File: src/rtl/sss_detect_ctrl_pkg.sv
// Shared types and constants for the SSS detection controller.
// Latency: n/a (types, constants and a combinational helper only).
// Backpressure: n/a.
package sss_ctrl_pkg;

  typedef enum logic [1:0] {
    IDLE,
    WAIT_SYM,
    CAPTURE,
    WAIT_RES
  } state_t;

  localparam int SSS_LEN    = 127;  // SSS length in subcarriers
  localparam int N_ID_1_MAX = 335;  // largest legal N_id_1
  localparam int N_ID_W     = 10;   // width of N_id (0..1007)

  // N_id = 3*N_id_1 + N_id_2; fits 10 bits for every legal N_id_1.
  function automatic logic [N_ID_W-1:0] calc_n_id(input logic [8:0] n_id_1,
                                                  input logic [1:0] n_id_2);
    return N_ID_W'(n_id_1) * N_ID_W'(3) + N_ID_W'(n_id_2);
  endfunction

endpackage

File: src/rtl/sss_detect_ctrl_if.sv
// Bundles the PSS result, subcarrier stream, SSS detector link and result outputs.
// Latency: n/a (wiring only).
// Backpressure: none; every stream here is valid-only.
interface sss_detect_ctrl_if
  import sss_ctrl_pkg::*;
#(
  parameter int N_ID_1_W = 9
);

  logic [1:0]          N_id_2_i;
  logic                N_id_2_valid_i;
  logic                s_axis_in_tdata;
  logic                s_axis_in_tvalid;
  logic                s_axis_in_tlast;
  logic [1:0]          det_N_id_2_o;
  logic                det_N_id_2_valid_o;
  logic                det_tdata_o;
  logic                det_tvalid_o;
  logic [N_ID_1_W-1:0] det_N_id_1_i;
  logic                det_valid_i;
  logic [N_ID_W-1:0]   m_axis_out_tdata;
  logic                m_axis_out_tvalid;
  logic                busy_o;
  logic                err_o;

  // Controller side.
  modport slave (
    input  N_id_2_i, N_id_2_valid_i,
    input  s_axis_in_tdata, s_axis_in_tvalid, s_axis_in_tlast,
    output det_N_id_2_o, det_N_id_2_valid_o, det_tdata_o, det_tvalid_o,
    input  det_N_id_1_i, det_valid_i,
    output m_axis_out_tdata, m_axis_out_tvalid, busy_o, err_o
  );

  // Environment side (PSS stage, demapper and SSS detector).
  modport master (
    output N_id_2_i, N_id_2_valid_i,
    output s_axis_in_tdata, s_axis_in_tvalid, s_axis_in_tlast,
    input  det_N_id_2_o, det_N_id_2_valid_o, det_tdata_o, det_tvalid_o,
    output det_N_id_1_i, det_valid_i,
    input  m_axis_out_tdata, m_axis_out_tvalid, busy_o, err_o
  );

endinterface

File: src/rtl/sss_detect_ctrl_sc_gate.sv
// Subcarrier counter with SSS window compare; flags forwarded bits and a complete SSS.
// Latency: fwd_o/full_o are combinational on the current sample.
// Backpressure: none; counts every valid sample while enabled, saturating at SC_PER_SYM.
module sss_sc_gate
  import sss_ctrl_pkg::*;
#(
  parameter int SC_PER_SYM = 240,
  parameter int SSS_START  = 56
) (
  input  logic clk_i,
  input  logic reset_i,
  input  logic clear_i,
  input  logic en_i,
  input  logic vld_i,
  output logic fwd_o,
  output logic full_o
);

  localparam int SC_W    = $clog2(SC_PER_SYM + 1);
  localparam int SSS_END = SSS_START + SSS_LEN - 1;

  logic [SC_W-1:0] sc_cnt_q, sc_cnt_d;
  logic [7:0]      fwd_cnt_q, fwd_cnt_d;
  logic            step;
  logic            in_win;

  // Window decode; full_o already counts the sample on the bus this cycle so
  // a tlast on the final SSS subcarrier is seen as complete.
  always_comb begin
    step      = en_i && vld_i && (int'(sc_cnt_q) < SC_PER_SYM);
    in_win    = (int'(sc_cnt_q) >= SSS_START) && (int'(sc_cnt_q) <= SSS_END);
    fwd_o     = step && in_win;
    sc_cnt_d  = step ? sc_cnt_q + SC_W'(1) : sc_cnt_q;
    fwd_cnt_d = fwd_cnt_q + {7'd0, fwd_o};
    full_o    = (int'(fwd_cnt_d) == SSS_LEN);
  end

  // Counters restart whenever the controller is not capturing.
  always_ff @(posedge clk_i) begin
    if (reset_i || clear_i) begin
      sc_cnt_q  <= '0;
      fwd_cnt_q <= '0;
    end else begin
      sc_cnt_q  <= sc_cnt_d;
      fwd_cnt_q <= fwd_cnt_d;
    end
  end

endmodule

File: src/rtl/sss_detect_ctrl.sv
// Sequences one SSS detection per PSS hit and emits N_id; optional WAIT_RES timeout via SSS_CTRL_TIMEOUT_EN.
// Latency: det bits 1 cycle after input sample; N_id / err 1 cycle after det_valid_i or closing tlast.
// Backpressure: none; PSS hits and detector results arriving outside their state are dropped.
module sss_detect_ctrl
  import sss_ctrl_pkg::*;
#(
  parameter int SYM_OFFSET     = 2,     // must be >= 2
  parameter int SC_PER_SYM     = 240,
  parameter int SSS_START      = 56,
  parameter int N_ID_1_W       = 9,
  parameter int TIMEOUT_CYCLES = 4096
) (
  input  logic                clk_i,
  input  logic                reset_i,
  sss_detect_ctrl_if.slave    bus
);

  localparam int SYM_W = $clog2(SYM_OFFSET + 1);
  localparam logic [SYM_W-1:0] SYM_LAST = SYM_W'(SYM_OFFSET - 1);

  state_t              state_q;
  logic [1:0]          nid2_q;
  logic [SYM_W-1:0]    sym_cnt_q;
  logic [1:0]          det_n2_q;
  logic                det_n2_vld_q;
  logic                det_tdata_q;
  logic                det_tvalid_q;
  logic [N_ID_W-1:0]   out_tdata_q;
  logic                out_tvalid_q;
  logic                err_q;

  logic [N_ID_1_W-1:0] n_id_1;
  logic                in_last;
  logic                sc_fwd;
  logic                sc_full;
  logic                to_expired;

  assign n_id_1  = bus.det_N_id_1_i;
  assign in_last = bus.s_axis_in_tvalid && bus.s_axis_in_tlast;

  sss_sc_gate #(
    .SC_PER_SYM (SC_PER_SYM),
    .SSS_START  (SSS_START)
  ) u_sc_gate (
    .clk_i   (clk_i),
    .reset_i (reset_i),
    .clear_i (state_q != CAPTURE),
    .en_i    (state_q == CAPTURE),
    .vld_i   (bus.s_axis_in_tvalid),
    .fwd_o   (sc_fwd),
    .full_o  (sc_full)
  );

`ifdef SSS_CTRL_TIMEOUT_EN
  localparam int TO_W = $clog2(TIMEOUT_CYCLES + 1);
  logic [TO_W-1:0] to_cnt_q;

  // Result-wait timer; held at zero outside WAIT_RES so every entry starts fresh.
  always_ff @(posedge clk_i) begin
    if (reset_i || state_q != WAIT_RES) to_cnt_q <= '0;
    else                                to_cnt_q <= to_cnt_q + TO_W'(1);
  end

  assign to_expired = (int'(to_cnt_q) == TIMEOUT_CYCLES - 1);
`else
  // No timer: WAIT_RES waits for the detector indefinitely.
  logic unused_timeout;
  assign unused_timeout = ^TIMEOUT_CYCLES;
  assign to_expired     = 1'b0;
`endif

  // Job sequencer; all outputs are registered here, pulses default low each cycle.
  always_ff @(posedge clk_i) begin
    if (reset_i) begin
      state_q      <= IDLE;
      nid2_q       <= '0;
      sym_cnt_q    <= '0;
      det_n2_q     <= '0;
      det_n2_vld_q <= 1'b0;
      det_tdata_q  <= 1'b0;
      det_tvalid_q <= 1'b0;
      out_tdata_q  <= '0;
      out_tvalid_q <= 1'b0;
      err_q        <= 1'b0;
    end else begin
      det_n2_vld_q <= 1'b0;
      out_tvalid_q <= 1'b0;
      err_q        <= 1'b0;
      det_tvalid_q <= sc_fwd;
      det_tdata_q  <= sc_fwd & bus.s_axis_in_tdata;
      unique case (state_q)
        IDLE: begin
          if (bus.N_id_2_valid_i && bus.N_id_2_i != 2'd3) begin
            nid2_q       <= bus.N_id_2_i;
            det_n2_q     <= bus.N_id_2_i;
            det_n2_vld_q <= 1'b1;
            sym_cnt_q    <= '0;
            state_q      <= WAIT_SYM;
          end
        end
        WAIT_SYM: begin
          if (in_last) begin
            sym_cnt_q <= sym_cnt_q + SYM_W'(1);
            if (sym_cnt_q + SYM_W'(1) == SYM_LAST) state_q <= CAPTURE;
          end
        end
        CAPTURE: begin
          if (in_last) begin
            if (sc_full) begin
              state_q <= WAIT_RES;
            end else begin
              err_q   <= 1'b1;
              state_q <= IDLE;
            end
          end
        end
        WAIT_RES: begin
          // A detector result wins over a same-cycle timeout.
          if (bus.det_valid_i) begin
            if (int'(n_id_1) > N_ID_1_MAX) begin
              err_q <= 1'b1;
            end else begin
              out_tdata_q  <= calc_n_id(9'(n_id_1), nid2_q);
              out_tvalid_q <= 1'b1;
            end
            state_q <= IDLE;
          end else if (to_expired) begin
            err_q   <= 1'b1;
            state_q <= IDLE;
          end
        end
        default: state_q <= IDLE;
      endcase
    end
  end

  assign bus.det_N_id_2_o       = det_n2_q;
  assign bus.det_N_id_2_valid_o = det_n2_vld_q;
  assign bus.det_tdata_o        = det_tdata_q;
  assign bus.det_tvalid_o       = det_tvalid_q;
  assign bus.m_axis_out_tdata   = out_tdata_q;
  assign bus.m_axis_out_tvalid  = out_tvalid_q;
  assign bus.busy_o             = (state_q != IDLE);
  assign bus.err_o              = err_q;

endmodule

File: src/flat_wrapper.sv
// flat-port wrapper written by rule: the top's interface ports become plain ports
module sss_detect_ctrl_flat import sss_ctrl_pkg::*;
#(
  parameter int SYM_OFFSET     = 2,                    
  parameter int SC_PER_SYM     = 240,
  parameter int SSS_START      = 56,
  parameter int N_ID_1_W       = 9,
  parameter int TIMEOUT_CYCLES = 4096
)
  (clk_i, reset_i, bus_N_id_2_i, bus_N_id_2_valid_i, bus_s_axis_in_tdata, bus_s_axis_in_tvalid, bus_s_axis_in_tlast, bus_det_N_id_2_o, bus_det_N_id_2_valid_o, bus_det_tdata_o, bus_det_tvalid_o, bus_det_N_id_1_i, bus_det_valid_i, bus_m_axis_out_tdata, bus_m_axis_out_tvalid, bus_busy_o, bus_err_o);
  sss_detect_ctrl_if #(.N_ID_1_W(N_ID_1_W)) bus_i ();
  input  logic clk_i;
  input  logic reset_i;
  input wire logic [$bits(bus_i.N_id_2_i)-1:0] bus_N_id_2_i;
  input wire logic [$bits(bus_i.N_id_2_valid_i)-1:0] bus_N_id_2_valid_i;
  input wire logic [$bits(bus_i.s_axis_in_tdata)-1:0] bus_s_axis_in_tdata;
  input wire logic [$bits(bus_i.s_axis_in_tvalid)-1:0] bus_s_axis_in_tvalid;
  input wire logic [$bits(bus_i.s_axis_in_tlast)-1:0] bus_s_axis_in_tlast;
  output wire logic [$bits(bus_i.det_N_id_2_o)-1:0] bus_det_N_id_2_o;
  output wire logic [$bits(bus_i.det_N_id_2_valid_o)-1:0] bus_det_N_id_2_valid_o;
  output wire logic [$bits(bus_i.det_tdata_o)-1:0] bus_det_tdata_o;
  output wire logic [$bits(bus_i.det_tvalid_o)-1:0] bus_det_tvalid_o;
  input wire logic [$bits(bus_i.det_N_id_1_i)-1:0] bus_det_N_id_1_i;
  input wire logic [$bits(bus_i.det_valid_i)-1:0] bus_det_valid_i;
  output wire logic [$bits(bus_i.m_axis_out_tdata)-1:0] bus_m_axis_out_tdata;
  output wire logic [$bits(bus_i.m_axis_out_tvalid)-1:0] bus_m_axis_out_tvalid;
  output wire logic [$bits(bus_i.busy_o)-1:0] bus_busy_o;
  output wire logic [$bits(bus_i.err_o)-1:0] bus_err_o;
  assign bus_i.N_id_2_i = bus_N_id_2_i;
  assign bus_i.N_id_2_valid_i = bus_N_id_2_valid_i;
  assign bus_i.s_axis_in_tdata = bus_s_axis_in_tdata;
  assign bus_i.s_axis_in_tvalid = bus_s_axis_in_tvalid;
  assign bus_i.s_axis_in_tlast = bus_s_axis_in_tlast;
  assign bus_det_N_id_2_o = bus_i.det_N_id_2_o;
  assign bus_det_N_id_2_valid_o = bus_i.det_N_id_2_valid_o;
  assign bus_det_tdata_o = bus_i.det_tdata_o;
  assign bus_det_tvalid_o = bus_i.det_tvalid_o;
  assign bus_i.det_N_id_1_i = bus_det_N_id_1_i;
  assign bus_i.det_valid_i = bus_det_valid_i;
  assign bus_m_axis_out_tdata = bus_i.m_axis_out_tdata;
  assign bus_m_axis_out_tvalid = bus_i.m_axis_out_tvalid;
  assign bus_busy_o = bus_i.busy_o;
  assign bus_err_o = bus_i.err_o;
  sss_detect_ctrl #(.SYM_OFFSET(SYM_OFFSET), .SC_PER_SYM(SC_PER_SYM), .SSS_START(SSS_START), .N_ID_1_W(N_ID_1_W), .TIMEOUT_CYCLES(TIMEOUT_CYCLES)) u_core (.clk_i(clk_i), .reset_i(reset_i), .bus(bus_i));
endmodule
File: config.mk
export PLATFORM = ihp-sg13g2
export DESIGN_NAME = sss_detect_ctrl_flat
export DESIGN_NICKNAME = d
export VERILOG_FILES = /design/src/rtl/sss_detect_ctrl_pkg.sv /design/src/rtl/sss_detect_ctrl_if.sv /design/src/rtl/sss_detect_ctrl_sc_gate.sv /design/src/rtl/sss_detect_ctrl.sv /design/src/flat_wrapper.sv
export SDC_FILE = /design/constraint.sdc
export NUM_CORES = 1
export LEC_CHECK = 0
export BUFFER_PORTS_ARGS = -buffer_cell sg13g2_buf_2
export CORE_ASPECT_RATIO = 0.5
export CORE_MARGIN = 17
export CORE_UTILIZATION = 35
export DETAILED_ROUTE_END_ITERATION = 10
export PLACE_DENSITY = 0.62
export SLEW_MARGIN = 40
export SYNTH_ARGS = -nofsm -noshare
export SYNTH_HDL_FRONTEND = slang
export SYNTH_SLANG_ARGS = --single-unit
File: constraint.sdc
create_clock -name clk_i -period 1.6 [get_ports clk_i]
set_input_delay 0.16 -clock clk_i [delete_from_list [all_inputs] [get_ports clk_i]]
set_output_delay 0.16 -clock clk_i [all_outputs]
set_load 0.1 [all_outputs]
Word level (Yosys, flattened, before mapping):

Cells that the tools add are included.

* bits in registers: 37
* output and inout port bits: 18
* logic and storage cells: 70

* $add $sub $neg: 4
* $mul: 1
* order comparisons: 4
* eq/ne operators: 12
* muxes and demuxes: 17
* bitwise logic cells: 5
* reductions and logical operators: 16

Operator list (count)
* two-way mux 2 bit: 8
* adder 10 x 2 -> 10 bit: 1
* multiplier 9 x 2 -> 10 bit (second input constant): 1
* > comparator 9 bit (second input constant): 1
* adder 8 x 1 -> 8 bit: 1
* adder 8 x 1 -> 8 bit (second input constant): 1
* equality test 8 bit (second input constant): 1
* >= comparator 8 x 6 -> 1 bit (second input constant): 1
* <= comparator 8 bit (second input constant): 1
* less-than comparator 8 bit (second input constant): 1
* != test 2 x 1 -> 1 bit (second input constant): 4
* case mux 2 bit (4 select lines): 1
* logical AND 1 bit: 6
* two-way mux 1 bit: 6
* != test 2 bit (second input constant): 3
* AND reduction 3 bit: 2
* AND reduction 5 bit: 1
* equality test 2 x 1 -> 1 bit (second input constant): 2
* equality test 2 bit (second input constant): 2
* inverter 1 bit: 4
* case mux 2 bit (2 select lines): 1
* nonzero test 2 bit: 2
* OR reduction 3 bit: 1
* adder 2 x 1 -> 2 bit (second input constant): 1
* other kinds (6): 6

Longest topological paths before layout:

Gate-level depths: netlist of the first run.

* depth after elaboration: 9
* depth in mapped cells: 8
* mapped depth without buffers: 6

Cells and area by module:

A second synthesis of the first run with hierarchy kept.

* cell total of the unflattened synthesis: 308
* area, all modules: 4445.2 um^2

Modules (own cells, without submodules)
* sss_detect_ctrl: times used 1, cells an instance 201, area each 2757.9 um^2
* sss_sc_gate: times used 1, cells an instance 107, area each 1687.4 um^2

Worst setup path after synthesis of the first run:

No wires, ideal clock.

* kind: register to register
* start: reg u_core.nid2_q[0]
* end: reg u_core.out_tdata_q[8] (netlist: u_core.bus.m_axis_out_tdata[8])
* library setup time: 129 ps
* arrival: 1314 ps
* data required time: 1471 ps
* setup slack: 156 ps
* cell stages (with the launch flop): 8
* buffers on the path: 1
* period minus slack after synthesis: 1444 ps
* cell sequence: dfrbpq_1 buf_4 nor2_1 o21ai_1 a221oi_1 a22oi_1 mux2_1 o21ai_1

* word-level cells in the longest chain between the ends: 1

RTL lines
* start, declared: RTL line sss_detect_ctrl.sv:22 `logic [1:0] nid2_q;`
* start signal, assigned: RTL line sss_detect_ctrl.sv:94 `nid2_q <= bus.N_id_2_i;`
* adder 10 x 2 -> 10 bit: RTL line sss_detect_ctrl_pkg.sv:20 `return N_ID_W'(n_id_1) * N_ID_W'(3) + N_ID_W'(n_id_2);`
* end signal, assigned: RTL line sss_detect_ctrl.sv:123 `out_tdata_q <= calc_n_id(9'(n_id_1), nid2_q);`
* end, declared: RTL line sss_detect_ctrl.sv:28 `logic [N_ID_W-1:0] out_tdata_q;`

No other way between the ends.
A chain may end at the register's enable or synchronous reset.

Worst setup path after layout of the first run:

* start: reg u_core.u_sc_gate.sc_cnt_q[0]
* end: reg u_core.state_q[0]

* word-level cells in the longest chain between the ends: 8
* elaborated cells on any way between the ends: 11
* classes of those cells: add/sub (1); order compare (3); eq/ne (1); mux (3); reduce/logical (3)

RTL lines
* start, declared: RTL line sss_detect_ctrl_sc_gate.sv:22 `logic [SC_W-1:0] sc_cnt_q, sc_cnt_d;`
* start signal, assigned: RTL line sss_detect_ctrl_sc_gate.sv:44 `sc_cnt_q <= sc_cnt_d;`
* less-than comparator 8 bit (tied with other cells): RTL line sss_detect_ctrl_sc_gate.sv:30 `step = en_i && vld_i && (int'(sc_cnt_q) < SC_PER_SYM);`
* logical AND 1 bit, on equally long branches: RTL line sss_detect_ctrl_sc_gate.sv:30, sss_detect_ctrl_sc_gate.sv:31
* logical AND 1 bit *: RTL line sss_detect_ctrl_sc_gate.sv:32 `fwd_o = step && in_win;`
* adder 8 x 1 -> 8 bit *: RTL line sss_detect_ctrl_sc_gate.sv:34 `fwd_cnt_d = fwd_cnt_q + {7'd0, fwd_o};`
* equality test 8 bit *: RTL line sss_detect_ctrl_sc_gate.sv:35 `full_o = (int'(fwd_cnt_d) == SSS_LEN);`
* two-way mux 2 bit *: RTL line sss_detect_ctrl.sv:109 `if (sc_full) begin`
* two-way mux 2 bit *: RTL line sss_detect_ctrl.sv:108 `if (in_last) begin`
* case mux 2 bit (4 select lines) *: RTL line sss_detect_ctrl.sv:91 `unique case (state_q)`
* end signal, assigned: RTL line sss_detect_ctrl.sv:98 `state_q <= WAIT_SYM;`
* end signal, assigned: RTL line sss_detect_ctrl.sv:110 `state_q <= WAIT_RES;`
* end signal, assigned: RTL line sss_detect_ctrl.sv:113 `state_q <= IDLE;`
* end, declared: RTL line sss_detect_ctrl.sv:21 `state_t state_q;`

Mark *: on every way between the ends. The rest lies on a longest branch, timed or not. The select of a mux whose other input is x is not followed.

==> flow_metrics.env, run 1 <==
export IMPL_run_status="finished, final reports clean"
export IMPL_arrival_ns=1.25
export IMPL_post_drt_wl_per_cell_um=20.0
export IMPL_peak_supply_drop_mv=10.1
export IMPL_min_delay_path_class="primary input to register"
export IMPL_clock_sinks=37
export IMPL_io_buffer_count=35
export IMPL_layout_commonest_cell="sg13g2_nor2_1"
export IMPL_required_arrival_time_at_the_worst_endpoint_ns=1.65
export IMPL_route_antenna_remaining_nets=0
export IMPL_cts_buffers_inserted=9
export IMPL_fp_dieH_um=112
export IMPL_worst_slew_margin_rel_pct=90.8
export IMPL_ctsRootBufferMaster="sg13g2_buf_8"
export IMPL_gp_congestion=0.436
export IMPL_final_max_slew_violation_count=0
export IMPL_timing_hold_worst_path_depth=2
export IMPL_number_of_failing_setup_endpoints_in_the_final_timing_report=0
export IMPL_timing_critical_path_slowest_cell_delay_ns=0.21
export IMPL_flow_area_growth_from_synthesis_pct=18.2
export IMPL_syn_area_sq_um=4210
export IMPL_post_cts_resized_instances=0
export IMPL_period_share_pct=75.0
export IMPL_post_route_min_period_ns=1.20
export IMPL_worstSkewPairLatency_ns=0.17
export IMPL_final_net_count=381
export IMPL_power_density_cell_area_nw_per_um2=427
export IMPL_post_synth_cell_area_avg_sq_um=15.1
export IMPL_synth_yosys_warnings=1
export IMPL_worstSetupStartpoint="u_core.u_sc_gate.sc_cnt_q[0]$_SDFFE_PP0P_"
export IMPL_worstHoldStart="bus_s_axis_in_tdata"
export IMPL_grt_antenna_before_repair=0
export IMPL_grt_pass1_vias=2025
export IMPL_clock_tree_from_tritoncts="done"
export IMPL_ys_ff_latch=37
export IMPL_r2r_end="u_core.state_q[0]$_SDFFE_PP0P_"
export IMPL_drt_first_iter_violations=113
export IMPL_grt_overflow=0
export IMPL_clkSlewWorstSetupHoldPaths_ns=0.03
export IMPL_crit_path_cell_trace="and3_1, o21ai_1, a21oi_2, buf_1, nor2_1, nor4_1, or3_1"
export IMPL_timing_critical_path_fanout_max=8
export IMPL_clock_fmax_ghz=0.833
export IMPL_grt_pass1_wl_um=12000
export IMPL_die_area_sq_um=21100
export IMPL_setup_worst_path_class="register to register"
export IMPL_detailed_place_hpwl_um=5800
export IMPL_cpLargestDelayFamily="simple AND/OR/NAND/NOR gates"
export IMPL_nFillCells=738
export IMPL_tightest_slew_ns=0.231
export IMPL_rsz0062_at_grt="no"
export IMPL_timing_hold_worst_endpoint="u_core.bus.det_tdata_o$_SDFF_PP0_"
export IMPL_post_synth_num_cell_types=35
export IMPL_worstSetupEndpointType="register"
export IMPL_drv_fanout=0
export IMPL_core_rowCount=20
export IMPL_ys_seq_area_share_pct=43.1
export IMPL_post_detailed_routing_wire_length_um=7290
export IMPL_cts_post_setup_buffers_inserted=0
export IMPL_htreeDepth=3
export IMPL_start_util_pct=36.0
export IMPL_finalSetupTns_ns=0
export IMPL_cp_num_buf_inv=1
export IMPL_die_w_um=189
export IMPL_fin_skew_ns=0.00284
export IMPL_grt_start_max_net_pins=9
export IMPL_avgViaCountPerCell=5.66
export IMPL_max_cap_viol_count=0
export IMPL_detailedRoute_firstPassIterationCount=4
export IMPL_clock_tree_buffer_depth=2
export IMPL_via_count=2061
export IMPL_cts_hold_buf=0
export IMPL_synthesized_instance_count=278
export IMPL_reg_to_reg_start="u_core.u_sc_gate.sc_cnt_q[0]$_SDFFE_PP0P_"
export IMPL_post_place_cells=352
export IMPL_track_usage_pct=4.84
export IMPL_worst_path_max_delay_cell="sg13g2_dfrbpq_1"
export IMPL_final_hold_violation_count=0
export IMPL_leakagePower_nw=437
export IMPL_nWellTaps=0
export IMPL_top_level_ports=36
export IMPL_layout_drive_gt1_share_pct=14.3
export IMPL_worstRegToRegCells=7
export IMPL_drc_errors=0
export IMPL_final_cell_mix="sg13g2_nor2_1, sg13g2_dfrbpq_1, sg13g2_tiehi"
export IMPL_layout_cells_non_filler=364
export IMPL_r2r_slack_ns=0.40
export IMPL_antenna_diode_count=0
export IMPL_design_core_area_sq_um=11700
export IMPL_startpoint_type="register"
-- how the worst max path moves through the flow --
stage                                                  end  slack, ns  cells past startpoint
4_1_cts                     u_core.state_q[0]$_SDFFE_PP0P_       0.40                      7
3_5_place_dp   u_core.bus.m_axis_out_tdata[8]$_SDFFE_PP0P_       0.40                      8
3_3_place_gp   u_core.bus.m_axis_out_tdata[8]$_SDFFE_PP0P_       0.42                      8
2_1_floorplan  u_core.bus.m_axis_out_tdata[8]$_SDFFE_PP0P_       0.16                      7
5_1_grt                     u_core.state_q[0]$_SDFFE_PP0P_       0.29                      7
6_report                    u_core.state_q[0]$_SDFFE_PP0P_       0.40                      7
-- where the power goes --
group | internal, mW | switching, mW | total, mW
clock network | 0.418 | 0.247 | 0.665
logic | 0.0682 | 0.121 | 0.189
registers | 1.27 | 0.00645 | 1.27
total | 1.75 | 0.374 | 2.13
-- final cells by class --
class                           instances  area (sq um)  share of cell area [%]
Timing Repair Buffer                   51           434                    8.72
Tie cell                               37           269                    5.40
Sequential cell                        37          1810                    36.4
Clock buffer                            9           212                    4.27
Inverter                               12          65.3                    1.31
Multi-Input combinational cell        215          2160                    43.5
Clock inverter                          3          16.3                   0.328
-- routing by layer --
layer / GRT usage [%] / wire [um] / vias up
Metal1: - / - / 1110
Metal5: 0 / 0 / -
Metal3: 7.20 / 2980 / 47
Metal4: 0 / 210 / 0
Metal2: 12.9 / 4100 / 904
-- kinds of logic after synthesis --
logic type | count (synthesis) | share of synthesized area [%]
compound gates | 49 | 11.8
mux | 5 | 2.16
buf+inv | 25 | 5.26
other cells | 1 | 0.173
xor+xnor | 25 | 8.63
flops | 37 | 43.1
simple gates | 136 | 28.9
-- stage by stage --
step                worst slack (ns)  hold WS [ns]  power, mW  cell area, sq um  utilization, %
finish                         0.400         0.137       2.13              4970            42.6
global route                   0.289         0.119       2.21              4970            42.6
CTS                            0.398         0.127       2.15              4970            42.6
detailed placement             0.401         0.306       1.47              4740            40.6
global placement               0.425         0.293       1.47              4740            40.6
floorplan                      0.156         0.247       1.43              4470               -
-- synthesized netlist by cell type (all sizes together) --
master / instances / area [sq um]
a21o: 2 / 25.4
a21oi: 18 / 174
a221oi: 4 / 58.1
a22oi: 6 / 65.1
and2: 10 / 90.7
and3: 4 / 50.8
and4: 1 / 14.5
buf: 13 / 156
dfrbpq: 37 / 1810
inv: 12 / 65.3
mux2: 5 / 90.7
nand2: 25 / 189
nand2b: 5 / 45.4
nand3: 10 / 90.7
nand3b: 6 / 76.2
nand4: 4 / 43.5
nor2: 39 / 287
nor2b: 8 / 72.6
nor3: 5 / 45.4
nor4: 8 / 87.1
o21ai: 19 / 172
or2: 6 / 58.1
or3: 4 / 50.8
or4: 1 / 14.5
tiehi: 1 / 7.26
xnor2: 19 / 276
xor2: 6 / 87.1
-- registers in the layout (all words and copies together) (netlist names) --
register and flops:
u_core.bus.m_axis_out_tdata 10, u_core.u_sc_gate.fwd_cnt_q 8, u_core.bus.det_N_id_2_valid_o 1, u_core.bus.det_tvalid_o 1
u_core.bus.err_o 1, u_core.bus.det_tdata_o 1, u_core.state_q 2, u_core.u_sc_gate.sc_cnt_q 8
u_core.nid2_q 2, u_core.bus.m_axis_out_tvalid 1, u_core.sym_cnt_q 2
Note: power is estimated with default switching activity, not from simulation.
==> run 2, diff against run 1 <==
==> constraint.sdc (replaced) <==
create_clock -name clk_i -period 1.2 [get_ports clk_i]
set_input_delay 0.12 -clock clk_i [delete_from_list [all_inputs] [get_ports clk_i]]
set_output_delay 0.12 -clock clk_i [all_outputs]
set_load 0.1 [all_outputs]
==> flow_metrics.env, run 2 (synthesized netlist as in run 1, its figures left out) <==
export IMPL_required_arrival_time_at_the_worst_endpoint_ns=1.25
export IMPL_post_route_worst_hold_slack_ns=0.0977
export IMPL_clock_tree_from_tritoncts="done"
export IMPL_largest_register_ffs=10
export IMPL_clock_sinks=37
export IMPL_metal4_length_um=120
export IMPL_route_layer_metal2_wl_um=4340
export IMPL_setup_worst_path_class="register to register"
export IMPL_worstSetupEndpointType="register"
export IMPL_detailedRoute_firstPassIterationCount=4
export IMPL_max_cap_viol_count=0
export IMPL_cts_hold_buf=0
export IMPL_layout_drive_gt1_share_pct=15.4
export IMPL_power_density_cell_area_nw_per_um2=568
export IMPL_clkSlewWorstSetupHoldPaths_ns=0.03
export IMPL_drc_errors=0
export IMPL_antenna_diode_count=0
export IMPL_core_rowCount=20
export IMPL_grt_pass1_wl_um=12600
export IMPL_design_core_area_sq_um=11700
export IMPL_worst_slew_margin_rel_pct=91.2
export IMPL_fp_dieH_um=112
export IMPL_detailed_place_hpwl_um=5880
export IMPL_tightest_slew_ns=0.221
export IMPL_cts_buffers_inserted=9
export IMPL_rsz0062_at_grt="yes"
export IMPL_top_level_ports=36
export IMPL_final_cell_mix="sg13g2_nor2_1, sg13g2_tiehi, sg13g2_buf_2, sg13g2_dfrbpq_1, sg13g2_buf_1"
export IMPL_period_share_pct=92.8
export IMPL_die_area_sq_um=21100
export IMPL_drv_fanout=0
export IMPL_flow_area_growth_from_synthesis_pct=21.3
export IMPL_number_of_failing_setup_endpoints_in_the_final_timing_report=0
export IMPL_dr_wl_metal3_um=2990
export IMPL_post_route_min_period_ns=1.11
export IMPL_leakagePower_nw=429
export IMPL_post_detailed_routing_wire_length_um=7450
export IMPL_routed_top_layer="Metal4"
export IMPL_setup_slack_ns=0.0868
export IMPL_grt_overflow=0
export IMPL_fin_skew_ns=0.00343
export IMPL_final_max_slew_violation_count=0
export IMPL_grt_antenna_before_repair=0
export IMPL_grt_pass1_vias=2094
export IMPL_post_drt_wl_per_cell_um=19.8
export IMPL_final_hold_violation_count=0
export IMPL_startpoint_type="register"
export IMPL_grt_start_max_net_pins=9
export IMPL_route_antenna_remaining_nets=0
export IMPL_timing_critical_path_fanout_max=8
export IMPL_gp_congestion=0.436
export IMPL_clock_fmax_ghz=0.898
export IMPL_io_buffer_count=35
export IMPL_min_delay_path_class="primary input to register"
export IMPL_track_usage_pct=5.07
export IMPL_via_count=2073
export IMPL_nWellTaps=0
export IMPL_peak_supply_drop_mv=6.26
export IMPL_ctsRootBufferMaster="sg13g2_buf_8"
export IMPL_worstSkewPairLatency_ns=0.17
export IMPL_drt_first_iter_violations=150
export IMPL_die_w_um=189
export IMPL_arrival_ns=1.17
export IMPL_avgViaCountPerCell=5.51
export IMPL_clock_tree_buffer_depth=2
export IMPL_htreeDepth=3
export IMPL_utilization_pct=43.6
export IMPL_start_util_pct=36.0
export IMPL_dp_worst_setup_slack_ns=0.0725
export IMPL_final_net_count=389
export IMPL_run_status="finished, final reports clean"
export IMPL_finalPower_mw=2.90
-- run 2: changes by cell type in the layout (fill, tap and decap cells not counted) --
cell	change
sg13g2_buf_1	+12
sg13g2_dfrbpq_1	-2
sg13g2_dfrbpq_2	+2
sg13g2_nor2_1	-1
sg13g2_nor2_2	+1
sg13g2_nor4_1	-3
sg13g2_nor4_2	+3
-- run 2: cell type report --
class / instances / area [sq um]
clock buffers: 13 / 241
clock inverters: 3 / 16.3
fillers: 738 / 6580
inverters: 12 / 65.3
multi-input cells: 215 / 2200
flip-flops and latches: 37 / 1820
tie cells: 37 / 269
repair buffers: 59 / 492
-- run 2: metrics by stage --
stage               TNS (ns)  cell area [sq um]  instances
CTS                        0               5030        372
global route         -0.0309               5100        376
global placement           0               4780        356
detailed placement         0               4780        356
finish                     0               5100        376
floorplan           -0.00104               4480        314
-- run 2: worst max-delay path, stage by stage (launching register included) --
cell and delay [ns]:
sg13g2_dfrbpq_1 0.20, sg13g2_and3_1 0.11, sg13g2_o21ai_1 0.12, sg13g2_a21oi_2 0.15
sg13g2_or2_2 0.17, sg13g2_nor4_1 0.13, sg13g2_or3_1 0.11
-- run 2: what timing repair did --
action                                  4_1_cts  5_1_grt
endpoints found under the setup margin        0        4
setup buffers                                 0        4
hold endpoints to repair                      0        0
resized for setup                             0        4
-- run 2: final timing paths --
| check | start | endpoint | slack [ns] | cells after the start |
|---|---|---|---|---|
| setup / recovery | u_core.u_sc_gate.sc_cnt_q[0]$_SDFFE_PP0P_ | u_core.state_q[0]$_SDFFE_PP0P_ | 0.09 | 6 |
| hold / removal | bus_s_axis_in_tdata | u_core.bus.det_tdata_o$_SDFF_PP0_ | 0.1 | 2 |
| setup reg to reg | u_core.u_sc_gate.sc_cnt_q[0]$_SDFFE_PP0P_ | u_core.state_q[0]$_SDFFE_PP0P_ | 0.09 | 6 |
| hold reg to reg | u_core.bus.m_axis_out_tdata[5]$_SDFFE_PP0P_ | u_core.bus.m_axis_out_tdata[5]$_SDFFE_PP0P_ | 0.30 | 2 |
-- run 2: power by group --
group	switching [mW]	total, mW	internal (mW)
combinational	0.165	0.259	0.0936
sequential	0.00786	1.70	1.69
clock	0.349	0.944	0.595
-- run 2: layer usage --
layer / up-vias / GRT usage, %
Metal1: 1137 / -
Metal2: 900 / 13.8
Metal4: 0 / 0
Metal5: - / 0
Metal3: 36 / 7.35
==> run 3, diff against run 2 <==
--- a/config.mk
+++ b/config.mk
@@ -11,6 +11,7 @@
 export CORE_UTILIZATION = 35
 export DETAILED_ROUTE_END_ITERATION = 10
 export PLACE_DENSITY = 0.62
+export SETUP_SLACK_MARGIN = 0.5
 export SLEW_MARGIN = 40
 export SYNTH_ARGS = -nofsm -noshare
 export SYNTH_HDL_FRONTEND = slang
==> flow_metrics.env, run 3 (synthesized netlist as in run 1, its figures left out) <==
export IMPL_switching_share_pct=18.3
export IMPL_post_place_cells=360
export IMPL_post_route_worst_hold_slack_ns=0.106
export IMPL_dr_wl_metal3_um=3060
export IMPL_power_share_sequential_pct=56.6
export IMPL_required_arrival_time_at_the_worst_endpoint_ns=1.25
export IMPL_cpMostUsedCell="sg13g2_o21ai_1"
export IMPL_r2r_end="u_core.bus.m_axis_out_tdata[8]$_SDFFE_PP0P_"
export IMPL_nWellTaps=0
export IMPL_fin_skew_ns=0.00568
export IMPL_rsz0062_at_grt="yes"
export IMPL_design_core_area_sq_um=11700
export IMPL_drc_errors=0
export IMPL_drv_fanout=0
export IMPL_clock_tree_buffer_depth=2
export IMPL_arrival_ns=1.17
export IMPL_setup_worst_path_class="register to register"
export IMPL_route_antenna_remaining_nets=0
export IMPL_crit_path_cell_trace="buf_1, nor2_2, o21ai_1, buf_2, a221oi_1, a22oi_1, mux2_1, o21ai_1"
export IMPL_multiInputGateArea_sq_um=2370
export IMPL_layout_commonest_cell="sg13g2_buf_1"
export IMPL_clock_power_share_pct=31.7
export IMPL_top_level_ports=36
export IMPL_grt_pass1_vias=2197
export IMPL_route_layer_metal2_wl_um=5060
export IMPL_io_buffer_count=35
export IMPL_die_w_um=189
export IMPL_detailed_place_hpwl_um=5930
export IMPL_antenna_diode_count=0
export IMPL_post_route_min_period_ns=1.12
export IMPL_clkSlewWorstSetupHoldPaths_ns=0.03
export IMPL_via_count=2228
export IMPL_timing_hold_worst_path_depth=2
export IMPL_flow_area_growth_from_synthesis_pct=41.9
export IMPL_largest_register_ffs=10
export IMPL_grt_overflow=0
export IMPL_die_area_sq_um=21100
export IMPL_metal4_length_um=111
export IMPL_peak_supply_drop_mv=4.85
export IMPL_r2r_slack_ns=0.08
export IMPL_grt_antenna_before_repair=0
export IMPL_final_hold_violation_count=0
export IMPL_layout_cells_non_filler=419
export IMPL_internal_power_mw=2.45
export IMPL_power_switching_mw=0.550
export IMPL_core_rowCount=20
export IMPL_timing_critical_path_fanout_max=5
export IMPL_layout_drive_gt1_share_pct=29.4
export IMPL_worst_slew_margin_rel_pct=90.7
export IMPL_max_cap_viol_count=0
export IMPL_avgViaCountPerCell=5.32
export IMPL_worstHoldStart="bus_s_axis_in_tdata"
export IMPL_reg_to_reg_start="u_core.nid2_q[0]$_SDFFE_PP0P_"
export IMPL_post_drt_wl_per_cell_um=19.6
export IMPL_start_util_pct=36.0
export IMPL_worstRegToRegCells=8
export IMPL_number_of_failing_setup_endpoints_in_the_final_timing_report=0
export IMPL_fp_dieH_um=112
export IMPL_nFillCells=685
export IMPL_clock_fmax_ghz=0.897
export IMPL_layout_area_seq_sq_um=1840
export IMPL_final_net_count=432
export IMPL_track_usage_pct=5.24
export IMPL_drt_first_iter_violations=89
export IMPL_cts_hold_buf=0
export IMPL_worstSetupEndpointType="register"
export IMPL_detailedRoute_firstPassIterationCount=4
export IMPL_share_comb_of_total_power_pct=11.6
export IMPL_grt_start_max_net_pins=9
export IMPL_tightest_slew_ns=0.233
export IMPL_min_delay_path_class="primary input to register"
export IMPL_timing_hold_worst_endpoint="u_core.bus.det_tdata_o$_SDFF_PP0_"
export IMPL_cpLargestDelayFamily="compound AO/OA/AOI/OAI gates"
export IMPL_leakagePower_nw=392
export IMPL_period_share_pct=92.9
export IMPL_grt_pass1_wl_um=13100
export IMPL_final_cell_mix="sg13g2_buf_1, sg13g2_tiehi, sg13g2_buf_2"
export IMPL_startpoint_type="register"
export IMPL_worstSkewPairLatency_ns=0.17
export IMPL_gp_congestion=0.436
export IMPL_run_status="finished, final reports clean"
export IMPL_cts_buffers_inserted=9
export IMPL_ctsRootBufferMaster="sg13g2_buf_8"
export IMPL_clock_tree_from_tritoncts="done"
export IMPL_clock_sinks=37
export IMPL_timing_critical_path_slowest_cell_delay_ns=0.20
export IMPL_cp_num_buf_inv=2
export IMPL_htreeDepth=3
export IMPL_power_density_cell_area_nw_per_um2=503
export IMPL_post_detailed_routing_wire_length_um=8230
export IMPL_worst_path_max_delay_cell="sg13g2_dfrbpq_2"
export IMPL_final_max_slew_violation_count=0
[run 3: cell types whose count changed in the layout (fill, tap and decap cells not counted), sizes merged]
cell / before / now
buf: 72 / 115
[run 3: layer usage]
layer	GRT usage [%]	vias up	part of all wire, %
Metal1	-	1221	-
Metal2	14.6	980	61
Metal3	7.35	27	37
Metal4	0	0	1.3
Metal5	0	-	0
[run 3: repair_timing]
item                                    4_1_cts  5_1_grt
pin swaps                                    26       28
endpoints found under the setup margin       48       45
endpoints found under the hold margin         0        0
setup buffers                                25       18
gates resized for setup                      52       27
[run 3: how the worst max path moves through the flow]
stage                     cells past startpoint                     startpoint                                          end  slack (ns)
final                                         8  u_core.nid2_q[0]$_SDFFE_PP0P_  u_core.bus.m_axis_out_tdata[8]$_SDFFE_PP0P_        0.08
after floorplan                               7  u_core.nid2_q[0]$_SDFFE_PP0P_  u_core.bus.m_axis_out_tdata[8]$_SDFFE_PP0P_      -0.001
after detailed placement                      7            bus_det_N_id_1_i[2]  u_core.bus.m_axis_out_tdata[8]$_SDFFE_PP0P_        0.05
after CTS                                     6  u_core.nid2_q[0]$_SDFFE_PP0P_  u_core.bus.m_axis_out_tdata[7]$_SDFFE_PP0P_        0.13
after global routing                          8  u_core.nid2_q[0]$_SDFFE_PP0P_  u_core.bus.m_axis_out_tdata[6]$_SDFFE_PP0P_      -0.004
after global placement                        7            bus_det_N_id_1_i[2]  u_core.bus.m_axis_out_tdata[8]$_SDFFE_PP0P_        0.08
[run 3: worst reg2reg max path, stage by stage, from the launching register on]
cell and delay, ns:
sg13g2_dfrbpq_2 0.20, sg13g2_buf_1 0.08, sg13g2_nor2_2 0.07, sg13g2_o21ai_1 0.08
sg13g2_buf_2 0.10, sg13g2_a221oi_1 0.15, sg13g2_a22oi_1 0.12, sg13g2_mux2_1 0.16
sg13g2_o21ai_1 0.05
[run 3: cell type report]
class	count	share of cell area, %
multi-input combinational	215	39.7
sequential	37	30.8
timing repair buffer	102	19.6
tie	37	4.50
clock buffer	13	4.04
inverter	12	1.09
clock inverter	3	0.274
[run 3: power by group through the flow]
| stage | clock network [mW] | logic (mW) | registers, mW |
|---|---|---|---|
| 3_5_place_dp | 0 | 0.259 | 1.71 |
| 4_1_cts | 0.976 | 0.305 | 1.70 |
| 5_1_grt | 1.03 | 0.379 | 1.70 |
| 6_report | 0.952 | 0.348 | 1.70 |
| 2_1_floorplan | 0 | 0.178 | 1.74 |
| 3_3_place_gp | 0 | 0.255 | 1.71 |
[run 3: through the flow]
stage	TNS, ns	total power [mW]	worst slack [ns]	utilization [%]	area [sq um]
floorplan	-0.00102	1.92	-0.00102	-	4620
global placement	0	1.97	0.0840	42.1	4920
detailed placement	0	1.97	0.0539	42.1	4920
CTS	0	2.98	0.133	48.3	5650
global route	-0.00364	3.11	-0.00364	51.1	5970
finish	0	3.00	0.0848	51.1	5970
